### config.mk
export PLATFORM = asap7
export DESIGN_NAME = idle_monitor
export DESIGN_NICKNAME = d
export VERILOG_FILES = /design/src/rtl/pm_pkg.sv /design/src/rtl/sat_counter.sv /design/src/rtl/idle_monitor.sv
export SDC_FILE = /design/constraint.sdc
export NUM_CORES = 1
export LEC_CHECK = 0
export BUFFER_PORTS_ARGS = -buffer_cell BUFx2_ASAP7_75t_R
export CORE_UTILIZATION = 30
export CORNER = BC
export CTS_BUF_LIST = BUFx16f_ASAP7_75t_R
export DETAILED_ROUTE_END_ITERATION = 10
export PLACE_DENSITY = 0.56
export SYNTH_ARGS = -nofsm -noshare
export SYNTH_HDL_FRONTEND = slang
export SYNTH_SLANG_ARGS = --single-unit
### constraint.sdc
# times in ps, capacitances in fF
create_clock -name clk -period 530 [get_ports clk]
set_clock_uncertainty 10 [all_clocks]
set_input_delay 0 -clock clk [delete_from_list [all_inputs] [get_ports clk]]
set_output_delay 0 -clock clk [all_outputs]
set_load 5 [all_outputs]
### src/rtl/pm_pkg.sv
// Shared power-management types: idle monitor state encoding and default thresholds.
package pm_pkg;

    typedef enum logic [1:0] {
        ST_ACTIVE   = 2'b00,
        ST_COUNTING = 2'b01,
        ST_IDLE     = 2'b10,
        ST_DEEP     = 2'b11
    } idle_state_t;

    localparam int DEF_IDLE_THRESH = 8;
    localparam int DEF_DEEP_THRESH = 32;
    localparam int DEF_CNT_W       = 16;

endpackage

### src/rtl/sat_counter.sv
// Saturating up-counter with synchronous clear; clear has priority over increment.
module sat_counter #(
    parameter int W = 16
) (
    input  logic         clk,
    input  logic         reset_n,
    input  logic         clr,
    input  logic         inc,
    output logic [W-1:0] count,
    output logic [W-1:0] count_nxt
);

    logic [W-1:0] count_q;
    logic [W-1:0] count_d;

    always_comb begin
        count_d = count_q;
        if (clr)
            count_d = '0;
        else if (inc && (count_q != {W{1'b1}}))
            count_d = count_q + W'(1);
    end

    always_ff @(posedge clk or negedge reset_n) begin
        if (!reset_n)
            count_q <= '0;
        else
            count_q <= count_d;
    end

    assign count     = count_q;
    // Exposed so the FSM can decide on the value this edge will load.
    assign count_nxt = count_d;

endmodule

### src/rtl/idle_monitor.sv
// Detects sustained quiet periods and drives idle/interrupt into power_management;
// pulses wake_pulse when leaving the prolonged-idle state.
module idle_monitor
    import pm_pkg::*;
#(
    parameter int IDLE_THRESH = DEF_IDLE_THRESH,
    parameter int DEEP_THRESH = DEF_DEEP_THRESH,
    parameter int CNT_W       = DEF_CNT_W
) (
    input  logic             clk,
    input  logic             reset_n,
    input  logic             activity,
    input  logic             wake_req,
    input  logic             pg_down,
    output logic             idle,
    output logic             interrupt,
    output logic             wake_pulse,
    output logic [CNT_W-1:0] idle_cnt,
    output logic [1:0]       state
);

    localparam logic [CNT_W-1:0] IDLE_T = CNT_W'(IDLE_THRESH);
    localparam logic [CNT_W-1:0] DEEP_T = CNT_W'(DEEP_THRESH);

    idle_state_t      state_q, state_d;
    logic             idle_q, interrupt_q, wake_pulse_q;
    logic             ev;
    logic [CNT_W-1:0] cnt_nxt;

    // Activity is meaningless while the power domain is down; only wake_req can exit then.
    assign ev = wake_req | (activity & ~pg_down);

    sat_counter #(.W(CNT_W)) u_cnt (
        .clk       (clk),
        .reset_n   (reset_n),
        .clr       (ev),
        .inc       (~ev),
        .count     (idle_cnt),
        .count_nxt (cnt_nxt)
    );

    always_comb begin
        state_d = state_q;
        if (ev) begin
            state_d = ST_ACTIVE;
        end else begin
            unique case (state_q)
                ST_ACTIVE:   state_d = (cnt_nxt == IDLE_T) ? ST_IDLE : ST_COUNTING;
                ST_COUNTING: if (cnt_nxt == IDLE_T) state_d = ST_IDLE;
                ST_IDLE:     if (cnt_nxt == DEEP_T) state_d = ST_DEEP;
                ST_DEEP:     state_d = ST_DEEP;
                default:     state_d = ST_ACTIVE;
            endcase
        end
    end

    always_ff @(posedge clk or negedge reset_n) begin
        if (!reset_n) begin
            state_q      <= ST_ACTIVE;
            idle_q       <= 1'b0;
            interrupt_q  <= 1'b0;
            wake_pulse_q <= 1'b0;
        end else begin
            state_q      <= state_d;
            idle_q       <= (state_d == ST_IDLE) || (state_d == ST_DEEP);
            interrupt_q  <= (state_d == ST_DEEP);
            wake_pulse_q <= (state_q == ST_DEEP) && ev;
        end
    end

    assign idle       = idle_q;
    assign interrupt  = interrupt_q;
    assign wake_pulse = wake_pulse_q;
    assign state      = state_q;

endmodule

==> reports/summary.txt, run 1 <==
Outcome: completed
CTS Sinks: 20
Fin cells: 226
CTS buffer count: 3
Reg area: 7.58 sq um
Static Leak: 10.6 nW
GRT Total Usage: 0.0518
Slew headroom: 0.733
Yosys reg bits: 20
Dominant cell type by area after synthesis: DFFASRHQNx1
Post-Route WL: 359 microns
Most frequent cells after synthesis: 24 x INVx1, 20 x DFFASRHQNx1, 10 x OR3x1
Slowest-stage cell, CP: DFFASRHQNx1
Final Hold Viols: 0
DP Cell Count: 217
Proportion of power drawn by flip-flops and latches: 0.281
Share of the synthesized area in the top cell type: 0.442
# DRC: 0
Final ANT Viol Nets: 0
Top_reg_cell synth: DFFASRHQNx1
Crit-path max FO: 10
Die height: 9.56 microns
YS warnings: 1
Number of global-route vias before repair: 1251
DIE AREA: 91.4 sq um
First-pass GRT wire length: 590 microns
Multi-input logic area: 7.60 sq um
Die X: 9.56 microns
Starting density of the core: 0.313
Fillers: 308
Worst reg2reg startpoint: u_cnt.count[0]
Grt total ovfl: 0
Share of cells above drive strength 1: 0.308
CTS tree: done
Setup-failing EPs final: 0
PostCTS Resize Cnt: 0
CTS Buffer Depth: 2
Pin count of the biggest net entering global routing: 21
Cell row count: 27
Antenna diodes: 0
Pre-antenna DRT Iters: 3
CP Launch Type: flop
Detailed placer's ending HPWL: 274 microns
Synth Area per Inst: 0.134 sq um
Area grow syn2layout: 27.6%
Top cells by area, synth: DFFASRHQNx1 44%, INVx1 6.1%, OR3x1 5.1%
CP required: 545 ps
Final Max Slew Viols: 0
Ys async rst share: 1.00
Cell Area, Placed: 20.5 sq um
Vias/cell: 6.01
Placeable Area: 54.7 sq um
Port Buffers: 25
Worst skew pair latency: 29 ps
Max_cap viols: 0
Gate power share: 0.100
CP Class: flop to flop
Gpl congestion: 0.492
RSZ-0062 raised after global routing: false
# nets final: 178
WP data arrival: 340 ps
CP Capture Type: flop
Most frequent cell after synthesis: INVx1
Seq/Total Area, Yosys: 0.442
Min Tclk post-route: 325 ps
Worst Max-Slew Pin Slew: 85.4 ps
Max frequency: 3070 MHz
Avg WL per Cell: 1.59 microns
Synth unique cells: 23
Clk pwr share: 0.619
Sw power: 0.0321 mW
Boundary Pins: 26
Post-Place Worst Slack: 207 ps
Worst-path clk slew: 9 ps
Setup TNS: 0 ps
Fin crit share: 0.614
Clk Tree Root Cell: BUFx16f
CP Cell Sequence: OR4x1, OR2x2, OR5x1, OA211x2, OR3x1, OR4x1, OR5x1, OA211x2
Switching Share: 0.263
Fin area: 21.9 sq um
Vias: 1358
H-tree depth: 1
Syn Std Cell Area: 17.1 sq um
Critical Path Source: u_cnt.count[0]
Initial DRC Count: 13
Hold Crit Class: input pin to async pin
Worst VDD drop: 2.89 mV
PnR worst setup slack: 205 ps
Cells after synthesis: 128
Pwr per Cell Area: 5570 nW/um^2
Int Pwr: 0.0899 mW
Fin Hold WS: 4.39 ps
CP max stage delay: 53 ps
power groups by stage:
stage | logic [mW] | registers [mW] | clock network (mW)
after CTS | 0.0121 | 0.0344 | 0.0759
after global routing | 0.0128 | 0.0343 | 0.0775
after detailed placement | 0.0112 | 0.0349 | 0
after floorplan | 0.00782 | 0.0348 | 0
final | 0.0122 | 0.0343 | 0.0755
after global placement | 0.0112 | 0.0349 | 0
worst max-delay path, delay by kind of cell, from the launching register on:
| kind | cells | cell delay, ps |
|---|---|---|
| DFF | 1 | 53 |
| AOI/OAI and AO/OA | 2 | 55 |
| and+or+nand+nor | 6 | 200 |
repair_timing:
item	CTS	global route
hold buffers	5	0
endpoints found under the hold margin	22	0
setup buffers	0	0
routing by layer:
metal,wire (microns),global-route usage,share of wire
M5,19,0.0254,0.053
M2,137,0.114,0.38
M3,172,0.0983,0.48
M4,29,0.0165,0.081
M6,0,0,0
M7,0,0,0
cell type report:
class                      instances  area share
multi-input combinational         74       0.347
sequential                        20       0.346
timing repair buffer              30      0.0999
tap                               54      0.0720
inverter                          24      0.0480
clock buffer                       3      0.0440
tie                               20      0.0400
clock inverter                     1     0.00266
stage by stage:
| step | util | total power, mW |
|---|---|---|
| after global placement | 0.375 | 0.0460 |
| after detailed placement | 0.375 | 0.0461 |
| after CTS | 0.400 | 0.122 |
| after global routing | 0.400 | 0.125 |
| after floorplan | - | 0.0426 |
| final | 0.400 | 0.122 |
path summary, 6_finish.rpt:
check	to	slack [ps]	cells after the start
min in group clk	u_cnt.count[7]	5	4
worst max register to register	state[0]	205	8
worst min register to register	u_cnt.count[7]	35	1
worst min-delay path	idle	4	4
max in group asynchronous	u_cnt.count[5]	489	4
worst max-delay path	state[0]	205	8
state kept, by name (all words and copies together) (netlist names):
| register | flops |
|---|---|
| state | 1 |
| wake_pulse | 1 |
| interrupt | 1 |
| idle | 1 |
| u_cnt.count | 16 |
layout by cell type (no fill, tap or decap), drive strengths merged:
master     synthesis  layout
BUF                9      33
INV               24      25
DFFASRHQN         20      20
TIEHI              1      20
OR3               10      10
OR4               10      10
AND3               7       7
OA211              7       7
AO21               7       7
AOI21              5       5
NOR2               4       4
OR5                4       4
OAI21              4       4
AND2               4       4
OR2                3       3
NAND2              3       3
OA21               2       2
AO31               1       1
NOR3               1       1
AND5               1       1
AOI211             1       1
logic make-up after synthesis:
family	synth area share
other	0.00255
AND/OR/NAND/NOR	0.263
AO/OA/AOI/OAI	0.180
buffers and inverters	0.112
flip-flops	0.442
No activity file was read; power rests on OpenSTA's default activity.
==> inputs of run 2 (changes only) <==
Settings changed: PLACE_DENSITY 0.56 to 0.58.
Clock period 530 ps to 291 ps, I/O delays scaled along.
==> run 2 against run 1 <==
Critical path depth unchanged. Worst hold slack lost 0.76 ps. Clock power increased by 81%. Clock-buffer cell count unchanged. Sequential power up 80%. Register-to-register slack got worse by 200 ps. First-iteration DRC count decreased by 38%. Critical path type unchanged. Power increased by 83%. Sequential share of layout area shrank 2.4 points. Via count increased by 4.0%. Largest cell class unchanged. Wire length up 3.6%.
==> reports/summary.txt, run 2 (synthesis gave the netlist of run 1 again) <==
Clk pwr share: 0.615
Vias: 1412
Detailed placer's ending HPWL: 303 microns
Gpl congestion: 0.494
Worst VDD drop: 5.42 mV
Flop2flop setup slack: 7 ps
Crit path buffers/inverters: 0
Avg WL per Cell: 1.52 microns
Max_cap viols: 0
Cell row count: 27
Number of global-route vias before repair: 1317
Boundary Pins: 26
Fin crit share: 0.977
Slew headroom: 0.735
CP required: 305 ps
Proportion of power drawn by flip-flops and latches: 0.277
Final ANT Viol Nets: 0
CP Class: flop to flop
Starting density of the core: 0.313
Tot Pwr: 0.223 mW
Die height: 9.56 microns
Post-Route WL: 372 microns
Share of cells above drive strength 1: 0.374
CP Capture Type: flop
Cell Area, Placed: 22.0 sq um
Setup-failing EPs final: 0
GRT Total Usage: 0.0533
Final Hold Viols: 0
Vias/cell: 5.79
Pre-antenna DRT Iters: 2
Crit-path max FO: 6
Fin area: 23.5 sq um
Gate power share: 0.108
Switching Share: 0.260
Antenna diodes: 0
Max reg flops: 16
CTS tree: done
Worst-path clk slew: 8 ps
CP max stage delay: 42 ps
CP Cell Sequence: OR4x1, OR2x2, OR5x1, OA211x2, OR3x1, OR4x1, OR5x1, OA211x2
Worst Max-Slew Pin Slew: 84.8 ps
Sw power: 0.0579 mW
DIE AREA: 91.4 sq um
Port Buffers: 25
Worst reg2reg startpoint: u_cnt.count[0]
CP delay by family, top: simple AND/OR/NAND/NOR gates
Static Leak: 13.4 nW
H-tree depth: 1
CTS Sinks: 20
Int Pwr: 0.165 mW
Hold Crit Class: input pin to async pin
Area grow syn2layout: 37.2%
CTS Buffer Depth: 2
Final Max Slew Viols: 0
Initial DRC Count: 8
First-pass GRT wire length: 601 microns
CTS buffer count: 3
CP Launch Type: flop
Outcome: completed
Die X: 9.56 microns
Max frequency: 3520 MHz
Critical Path Source: u_cnt.count[0]
Pwr per Cell Area: 9470 nW/um^2
Min Tclk post-route: 284 ps
Commonest cells after routing, fill and taps aside: 30 x BUFx2, 24 x INVx1, 20 x DFFASRHQNx1, 20 x TIEHIx1, 18 x BUFx3
Grt total ovfl: 0
Slowest-stage cell, CP: DFFASRHQNx1
Commonest non-fill, non-tap cell in the layout: BUFx2
Pin count of the biggest net entering global routing: 21
Worst skew pair latency: 28 ps
# nets final: 196
Reg-to-Reg End: state[0]
Clk Tree Root Cell: BUFx16f
# DRC: 0
WP data arrival: 298 ps
R2r worst-path depth: 8
Placeable Area: 54.7 sq um
[run 2: what timing repair did]
action	CTS	global route
hold buffers	5	0
setup buffers	0	1
resized for setup	0	1
endpoints found under the hold margin	22	0
endpoints found under the setup margin	0	1
[run 2: routing by layer]
layer  wire length (microns)  vias up  global-route usage
M2                       136      773               0.112
M5                        18        0              0.0221
M7                         0        -                   0
M4                        31       20              0.0188
M6                         0        0                   0
M1                         -      542                   -
M3                       185       77               0.106
[run 2: tightest hold or removal path: cells and delay by family]
kind / cells / cell delay, ps
buf+inv: 4 / 65
[run 2: stage by stage]
stage               hold slack [ps]   util  setup TNS (ps)  setup slack (ps)  std cells
finish                         3.63  0.430               0              6.75        244
floorplan                     -26.9      -           -49.1             -22.9        147
global route                   5.69  0.430          -0.405            -0.405        244
detailed placement            0.627  0.402               0              5.65        234
global placement              0.404  0.402               0              9.55        234
CTS                            4.33  0.427               0              5.09        243
[run 2: area by class of cell]
class                           instances  area, sq um
Tie cell                               20        0.875
Sequential cell                        20         7.58
Multi-Input combinational cell         74         7.65
Clock buffer                            3        0.962
Fill cell                             288         31.2
Inverter                               24         1.05
Tap cell                               54         1.57
Clock inverter                          1       0.0583
Timing Repair Buffer                   48         3.76
[run 2: how the worst max path moves through the flow]
stage	endpoint	slack (ps)	cells after the start
after floorplan	state[0]	-23	11
after global placement	state[0]	10	8
after detailed placement	state[0]	6	8
after CTS	state[0]	5	8
after global routing	state[0]	-0.4	8
final	state[0]	7	8
[run 2: power by group through the flow]
stage	registers (mW)	clock network [mW]	logic, mW
after global placement	0.0626	0	0.0222
after global routing	0.0617	0.142	0.0252
after detailed placement	0.0627	0	0.0225
after floorplan	0.0634	0	0.0142
after CTS	0.0617	0.137	0.0241
final	0.0617	0.137	0.0241
==> inputs of run 3 (changes only) <==
Settings changed: SETUP_SLACK_MARGIN set to 40.0, SLEW_MARGIN set to 25.
==> run 3 against run 2 <==
Global-route usage is 0.065 points higher. Maximum frequency is 1.7% higher. Worst setup slack better by 4.6 ps. Core utilization is 1.0 points higher. Sequential cell count stayed put. Clock-buffer cell count stayed put. Worst hold slack worse by 0.061 ps. Critical path depth stayed put. Register-to-register slack better by 5 ps. Final area is 2.4% higher. Clock power hardly changed. Final cell count is 1.6% higher. Critical path type unchanged. Critical endpoint unchanged. Highest routed layer unchanged.
==> reports/summary.txt, run 3 (synthesis gave the netlist of run 1 again) <==
Fin cells: 248
M3 WL post-DR: 191 microns
Flop2flop setup slack: 11 ps
Final ANT Viol Nets: 0
H-tree depth: 1
Setup-failing EPs final: 0
Pre-antenna DRT Iters: 2
Slew headroom: 0.734
DR WL M4: 28 microns
Max reg flops: 16
Post-layout util: 0.440
Fin crit share: 0.961
DP Cell Count: 234
Worst-path clk slew: 9 ps
RSZ-0062 raised after global routing: true
CTS Buffer Depth: 2
Reg area: 7.58 sq um
Gate power share: 0.109
Detailed placer's ending HPWL: 303 microns
Static Leak: 14.2 nW
Share of cells above drive strength 1: 0.397
Cell row count: 27
Starting density of the core: 0.313
Area grow syn2layout: 40.4%
Proportion of power drawn by flip-flops and latches: 0.276
Placeable Area: 54.7 sq um
Outcome: completed
Multi-input logic area: 7.86 sq um
Int Pwr: 0.165 mW
Antenna diodes: 0
Commonest non-fill, non-tap cell in the layout: BUFx2
Gpl congestion: 0.494
Die height: 9.56 microns
Vias/cell: 5.88
CP Launch Type: flop
GRT Total Usage: 0.0539
Worst VDD drop: 5.51 mV
Worst Max-Slew Pin Slew: 85.2 ps
WP data arrival: 294 ps
Clk pwr share: 0.615
Vias: 1457
DIE AREA: 91.4 sq um
Grt total ovfl: 0
Avg WL per Cell: 1.52 microns
First-pass GRT wire length: 610 microns
Final Hold Viols: 0
CTS Sinks: 20
Pin count of the biggest net entering global routing: 21
# DRC: 0
Tot Pwr: 0.223 mW
Min Tclk post-route: 280 ps
CTS buffer count: 3
CP required: 306 ps
Crit-path max FO: 6
Die X: 9.56 microns
Port Buffers: 25
Initial DRC Count: 11
Max frequency: 3580 MHz
Post-Route WL: 377 microns
Switching Share: 0.262
Sw power: 0.0585 mW
# nets final: 200
CP Class: flop to flop
CTS tree: done
Worst skew pair latency: 29 ps
Commonest cells after routing, fill and taps aside: 30 x BUFx2, 24 x INVx1, 22 x BUFx3
Worst reg2reg startpoint: u_cnt.count[3]
Max_cap viols: 0
CP Capture Type: flop
Pwr per Cell Area: 9280 nW/um^2
Hold Crit Class: input pin to async pin
Fillers: 283
M2 Wirelength: 139 microns
R2r worst-path depth: 8
Clk Tree Root Cell: BUFx16f
Number of global-route vias before repair: 1335
Reg-to-Reg End: state[0]
Boundary Pins: 26
Final Max Slew Viols: 0
==> run 3: worst max-delay path by stage <==
stage	from	to
after floorplan	u_cnt.count[0]	state[0]
after global placement	u_cnt.count[1]	state[0]
after detailed placement	u_cnt.count[3]	state[0]
after CTS	u_cnt.count[0]	state[0]
after global routing	u_cnt.count[3]	state[0]
final	u_cnt.count[3]	state[0]
==> run 3: metal layers <==
metal,track usage,up-vias,share of wire
M6,0,0,0
M4,0.0188,20,0.074
M2,0.113,815,0.37
M3,0.109,72,0.51
M1,-,550,-
M7,0,-,0
M5,0.0221,0,0.048
==> run 3: metrics by stage <==
step           setup slack, ps  hold WS [ps]  instance area (sq um)  TNS [ps]
6_report                  11.4          3.57                   24.1         0
5_1_grt                   5.27          5.69                   24.1         0
4_1_cts                   9.02          4.33                   23.8         0
3_5_place_dp              5.65         0.627                   22.0         0
3_3_place_gp              9.55         0.404                   22.0         0
2_1_floorplan            -22.9         -26.9                   18.0     -49.1
==> run 3: power groups by stage <==
| stage | clock network [mW] | registers (mW) | logic (mW) |
|---|---|---|---|
| after floorplan | 0 | 0.0634 | 0.0142 |
| after global placement | 0 | 0.0626 | 0.0222 |
| after detailed placement | 0 | 0.0627 | 0.0225 |
| after CTS | 0.137 | 0.0617 | 0.0243 |
| after global routing | 0.142 | 0.0617 | 0.0254 |
| final | 0.137 | 0.0617 | 0.0243 |
==> run 3: repair_timing <==
| item | 4_1_cts | 5_1_grt |
|---|---|---|
| hold buffers | 5 | 0 |
| setup endpoints to repair | 3 | 3 |
| resized for setup | 3 | 1 |
| endpoints found under the hold margin | 22 | 0 |
| pin swaps | 5 | 4 |
| setup buffers | 2 | 3 |
==> run 3: critical path, stage by stage, from the launching register on <==
cell and delay (ps):
DFFASRHQNx1 42, OR4x1 39, OR2x6 25, OR5x1 25, OA211x2 29, OR3x1 20
OR4x1 31, OR5x1 30, OA211x2 26
==> run 3: layout make-up <==
cell class	instances	share of cell area
inverters	24	0.0436
clock inverters	1	0.00242
well taps	54	0.0654
clock buffers	3	0.0400
multi-input cells	74	0.326
repair buffers	52	0.171
tie cells	20	0.0363
flip-flops and latches	20	0.315
